File: src/rtl/spi_ram.sv
// Byte-wide RAM behind an SPI slave: 10-bit command words drive independent
// write and read pointers, each armed by its own address command.
module spi_ram #(
  parameter int MEM_DEPTH = 256,
  parameter int ADDR_SIZE = 8
) (
  input  logic       clk,
  input  logic       rst_n,
  input  logic [9:0] din,
  input  logic       rx_valid,
  output logic [7:0] dout,
  output logic       tx_valid,
  output logic       err
);

  localparam logic [1:0] WR_ADDR = 2'b00;
  localparam logic [1:0] WR_DATA = 2'b01;
  localparam logic [1:0] RD_ADDR = 2'b10;
  localparam logic [1:0] RD_DATA = 2'b11;

  logic [7:0]           mem [MEM_DEPTH];
  logic [ADDR_SIZE-1:0] wr_ptr;
  logic [ADDR_SIZE-1:0] rd_ptr;
  logic                 wr_arm;
  logic                 rd_arm;
  logic [1:0]           op;
  logic                 wr_en;

  assign op = din[9:8];

  always_comb begin
    wr_en = 1'b0;
    if (rx_valid && op == WR_DATA && wr_arm)
      wr_en = 1'b1;
  end

  // Memory deliberately has no reset so contents survive rst_n.
  always_ff @(posedge clk) begin
    if (wr_en)
      mem[wr_ptr] <= din[7:0];
  end

  always_ff @(posedge clk or negedge rst_n) begin
    if (!rst_n) begin
      dout     <= '0;
      tx_valid <= 1'b0;
      err      <= 1'b0;
      wr_ptr   <= '0;
      rd_ptr   <= '0;
      wr_arm   <= 1'b0;
      rd_arm   <= 1'b0;
    end else begin
      tx_valid <= 1'b0;
      err      <= 1'b0;
      if (rx_valid) begin
        case (op)
          WR_ADDR: begin
            wr_ptr <= din[ADDR_SIZE-1:0];
            wr_arm <= 1'b1;
          end
          WR_DATA: begin
            if (wr_arm)
              wr_ptr <= wr_ptr + ADDR_SIZE'(1);
            else
              err <= 1'b1;
          end
          RD_ADDR: begin
            rd_ptr <= din[ADDR_SIZE-1:0];
            rd_arm <= 1'b1;
          end
          default: begin
            if (rd_arm) begin
              dout     <= mem[rd_ptr];
              rd_ptr   <= rd_ptr + ADDR_SIZE'(1);
              tx_valid <= 1'b1;
            end else begin
              err <= 1'b1;
            end
          end
        endcase
      end
    end
  end

endmodule
File: config.mk
export PLATFORM = ihp-sg13g2
export DESIGN_NAME = spi_ram
export DESIGN_NICKNAME = d
export VERILOG_FILES = /design/src/rtl/spi_ram.sv
export SDC_FILE = /design/constraint.sdc
export NUM_CORES = 2
export LEC_CHECK = 0
export ABC_AREA = 1
export ABC_CLOCK_PERIOD_IN_PS = 1420
export BUFFER_PORTS_ARGS = -buffer_cell sg13g2_buf_2
export CAP_MARGIN = 20
export CORE_ASPECT_RATIO = 2
export CORE_MARGIN = 20
export CORE_UTILIZATION = 58
export CTS_BUF_LIST = sg13g2_buf_8
export DETAILED_ROUTE_END_ITERATION = 16
export PLACE_DENSITY = 0.8
export SYNTH_ARGS = -nofsm -noshare
export SYNTH_HDL_FRONTEND = slang
export SYNTH_SLANG_ARGS = --single-unit
File: constraint.sdc
create_clock -name clk -period 1.42 [get_ports clk]
set_input_delay 0.284 -clock clk [delete_from_list [all_inputs] [get_ports clk]]
set_output_delay 0.284 -clock clk [all_outputs]
set_load 0.1 [all_outputs]
---- Word level (Yosys, flattened, before mapping) ----
Memory sizes are Yosys's and may differ from the RTL's. A register that Yosys moved wholly into a read port is not among the register bits.
Cells that the tools add are included.
word-level totals
  register bits ........................... 20
  RAM bits ................................ 2048
  output and inout bits ................... 10
  logic and storage cells ................. 42
  memories kept ........................... 1
cells by class
  add/sub/neg operators ................... 2
  equality and inequality tests ........... 3
  mux-type cells .......................... 14
  bitwise operators ....................... 2
  reductions and logical operators ........ 14
memory list
  name  words  width  rd ports  clocked after Yosys merged registers in  write ports  line  RTL
  mem   256    8      1         1                                        1            21    logic [7:0] mem [MEM_DEPTH];
operator list
  kind                                                              count
  8-bit case mux with 2 select lines                                2
  8-bit by 1-bit adder with 8-bit output (second input constant)    2
  8-bit two-way mux                                                 2
  1-bit two-way mux                                                 9
  3-bit AND reduction                                               3
  2-bit AND reduction                                               2
  2-bit nonzero test                                                2
  2-bit OR reduction                                                2
  3-bit OR reduction                                                1
  2-bit by 1-bit == test with 1-bit output (second input constant)  1
  2-bit == test (second input constant)                             1
  1-bit logical AND                                                 2
  2-bit zero test                                                   1
  2-bit inequality test (second input constant)                     1
  1-bit inverter                                                    2
  1-bit case mux with 2 select lines                                1
  1-bit zero test                                                   1

---- Depth between registers and ports, before layout ----
  depth in word-level cells ............... 6
  mapped depth ............................ 18
  gate-level depth less buffers ........... 14

---- Worst setup path before layout ----
OpenSTA, ideal clock, no wires.
  kind .................................... input to register
  start ................................... in din[8]
  end ..................................... mem mem[2][5]
  library setup time ...................... 0.126 ns
  data arrival time ....................... 1.345 ns
  data required time ...................... 1.294 ns
  path slack .............................. -0.051 ns
  stages .................................. 16
  path buffers ............................ 7
  path through ............................ buf_8 > inv_8 > nor2_2 > buf_8 > inv_4 > nor3_2 > inv_2 > buf_16 > nor4_2 > buf_8 > buf_16 > nand2_2 > buf_8 > buf_8 > nand2_1 > o21ai_1
between the ends
  word-level cells in the longest chain between the ends .. 6
RTL lines
  what                                      line  RTL
  start: declaration                        9     input logic [9:0] din,
  2-bit by 1-bit == test with 1-bit output  33    if (rx_valid && op == WR_DATA && wr_arm)
  1-bit logical AND (2 in series)           33
  1-bit two-way mux                         33
  1-bit two-way mux                         39    if (wr_en)
  1-bit two-way mux (not written as such)   40    mem[wr_ptr] <= din[7:0];
  end: declaration                          21
No other way between the ends.

==> flow_metrics.tcl <==
set metrics [dict create \
    startpoint_type "flip-flop" \
    endpoint_kind "flip-flop" \
    swShare_pct 26.0 \
    grt_pass1_wl_um 730000 \
    synth_area_leaders "dfrbpq_1 53%, nand2_1 11%, o21ai_1 10%, nand3_1 5.9%, buf_8 4.6%" \
    crit_type "reg2reg" \
    drive_above_1_share_pct 15.8 \
    synth_area_leader_cell "dfrbpq_1" \
    postRouteAntennaNets 0 \
    peakVddDrop_v 0.0270 \
    stdcell_area_sq_um 237000 \
    use_metal3_pct 19.1 \
    finalCritPeriodShare_pct 157 \
    setup_viol 722 \
    die_area_sq_um 382000 \
    die_h_um 855 \
    vias_per_cell 6.42 \
    first_pass_iters 5 \
    numCtsBuffers 333 \
    wl_um 517000 \
    maxSlewViolCount 0 \
    cts_tree "done" \
    clockBufferDepth 4 \
    row_count 214 \
    ys_types 29 \
    period_minus_slack_ns 2.23 \
    rsz0062_at_grt "yes" \
    route.metal4.wl_um 94300 \
    worst_ep_arrival_time_ns 2.60 \
    sequentialPowerShare_pct 52.5 \
    relSlewSlack_pct 86.0 \
    cp_max_fo 8 \
    grtUsagemetal4_pct 5.65 \
    grt_pass1_vias 92300 \
    slowest_delay_ns 0.29 \
    synthCells 11913 \
    final_cells 16110 \
    gr-usage-metal2_pct 44.2 \
    power.density_nw_per_um2 664 \
    clockPowerShare_pct 21.8 \
    dp_hpwl_um 393000 \
    wire_per_inst_um 32.1 \
    leakage_nw 7550 \
    seq_area_sq_um 102000 \
    busiest_layer "Metal2" \
    whs_ns 0.173 \
    cap_viol_max_count 0 \
    diodes 0 \
    n_fill_cell 13947 \
    slowest_stage "nand3_1" \
    clkLatencyLatePin_ns 0.51 \
    track_usage_pct 16.5 \
    wl_metal3_um 171000 \
    drv_fanout 0 \
    wl_metal2_um 251000 \
    drc 0 \
    ctsRootBufferMaster "buf_8" \
    worstMarginPinSlew_ns 0.352 \
    clk_pin_slew_worst_paths_ns 0.04 \
    pin_count 23 \
    finClkSkew_ns 0.0374 \
    numPortBuffers 22 \
    drtIter0Drc 11023 \
    globalRoute.totalOverflow 0 \
    utilization_pct 72.1 \
    h-tree-depth 6 \
    antenna_found_initial 3 \
    nWellTaps 0 \
    switching_power_mw 41.0 \
    multi_input_area_sq_um 70400 \
    failed_checks "setup timing" \
    clkSinkCount 2076 \
    num_vias 103480 \
    fmax_mhz 449 \
    synth_area_sq_um 192000 \
    core-area_sq_um 329000 \
    required_ns 1.79 \
    dp.cells 15610 \
    yosysTopAreaCellShare_pct 52.8 \
    initial_core_util_pct 58.5 \
    ys_ff_latch 2076 \
    syn_area_per_cell_sq_um 16.2 \
    outcome "finished, violations left" \
    final_nets 16095 \
    final_hold_viol_count 0 \
    internal_power_mw 117 \
    dpl-instance-area_sq_um 222000 \
    die_w_um 447 \
    yosysWarnings 1 \
    grt_max_degree 9 \
    hold_class "in2reg" \
    setup_ws_ns -0.809 \
    syn_to_final_growth_pct 23.3 \
    worstPathCellList "buf_16 > nand2_2 > inv_8 > buf_16 > buf_8 > buf_4 > a21oi_1 > nand3_1 > nand3_1 > nand3_1 > nand3_1 > nand3_1 > nand3_1 > nand2_2 > nand2_2 > nand2_1" \
    dp_slack_ns -1.26 \
    gp_congestion 0.579 \
    synth_seq_area_share_pct 52.8 \
    path_common_cell "nand3_1" \
    comb_power_share_pct 25.7 \
]
worst max-delay path: cells and delay by family, from the launching register on:
family	cells	cell delay, ns
AO/OA/AOI/OAI	1	0.06
buffers and inverters	5	0.48
flip-flops	1	0.21
AND/OR/NAND/NOR	10	1.33
through the flow:
stage / TNS (ns) / power, mW
floorplan: -8.86 / 103
global placement: -682.68 / 120
detailed placement: -722.08 / 121
CTS: -12.02 / 155
global route: -143.76 / 162
finish: -26.55 / 158
state kept, by name, summed over array words and instances (netlist names):
signal,flops
mem,2048
dout,8
rd_ptr,8
wr_ptr,8
err,1
rd_arm,1
tx_valid,1
wr_arm,1
synth_stat cells (all sizes together):
cell and instances:
a21o 3, a21oi 596, a22oi 26, and2 1, buf 1252, dfrbpq 2076, inv 334, nand2 3181
nand2b 657, nand3 1260, nand3b 6, nand4 1, nor2 226, nor2b 131, nor3 35, nor4 3
o21ai 2124, tiehi 1
layout make-up:
type                            instances  area share, %
Timing Repair Buffer                 3039           16.8
Clock inverter                          1        0.00229
Tie cell                             2048           6.26
Inverter                              334          0.822
Sequential cell                      2076           42.9
Clock buffer                          362           3.60
Multi-Input combinational cell       8250           29.6
power by group through the flow:
stage | clock network [mW] | logic [mW] | registers, mW
after detailed placement | 0 | 37.5 | 83.6
after floorplan | 0 | 19.1 | 83.5
after CTS | 33.8 | 38.7 | 82.8
after global routing | 35.9 | 43.0 | 82.9
final | 34.4 | 40.5 | 82.8
after global placement | 0 | 36.8 | 83.5
kinds of logic (layout without fill, tap and decap cells):
family / after synthesis / count (layout) / share of synthesized area, %
AND/OR/NAND/NOR: 5501 / 5501 / 23.1
other: 1 / 2048 / 0.00377
AO/OA/AOI/OAI: 2749 / 2749 / 13.0
buffers and inverters: 1586 / 3736 / 11.1
flip-flops: 2076 / 2076 / 52.8
cell usage in the layout, fill, tap and decap left out, types with 6 or more instances in the layout:
master / synthesis / routed
inv_1: 319 / 313
nand2_2: 141 / 342
inv_2: 10 / 13
nand2_1: 3040 / 2839
o21ai_1: 2124 / 2124
buf_8: 378 / 913
nor2b_2: 19 / 26
nand3_1: 1260 / 1260
buf_4: 451 / 577
a21oi_1: 596 / 579
buf_1: 261 / 1305
buf_16: 17 / 97
nand3b_1: 6 / 6
nor2b_1: 112 / 105
nor2_1: 213 / 191
tiehi: 1 / 2048
dfrbpq_1: 2076 / 2066
dlygate4sd3_1: 0 / 9
nor3_1: 31 / 31
nor2_2: 13 / 35
a22oi_1: 26 / 26
nand2b_1: 657 / 657
a21oi_2: 0 / 17
buf_2: 145 / 500
dfrbpq_2: 0 / 10
worst paths after layout:
path / from / to / slack, ns / depth (start not counted)
max in group asynchronous: rst_n / dout[3] / 0.58 / 3
worst min register to register: mem[61][6] / mem[61][6] / 0.29 / 2
worst max register to register: rd_ptr[0] / dout[0] / -0.81 / 16
min in group asynchronous: rst_n / wr_arm / 0.48 / 2
worst min-delay path: rx_valid / err / 0.17 / 4
worst max-delay path: rd_ptr[0] / dout[0] / -0.81 / 16
repair_timing:
item	in CTS	in global routing
hold endpoints to repair	14	1
resized for setup	321	399
pin swaps	121	155
setup endpoints to repair	1842	1910
setup buffers	78	78
hold buffers	8	1
gates cloned	0	0
metal layers:
layer,vias up,share of wire (%)
Metal1,47147,-
Metal2,47958,49
Metal3,8200,33
Metal4,175,18
Metal5,-,0.18
Note: power is estimated with default switching activity, not from simulation.
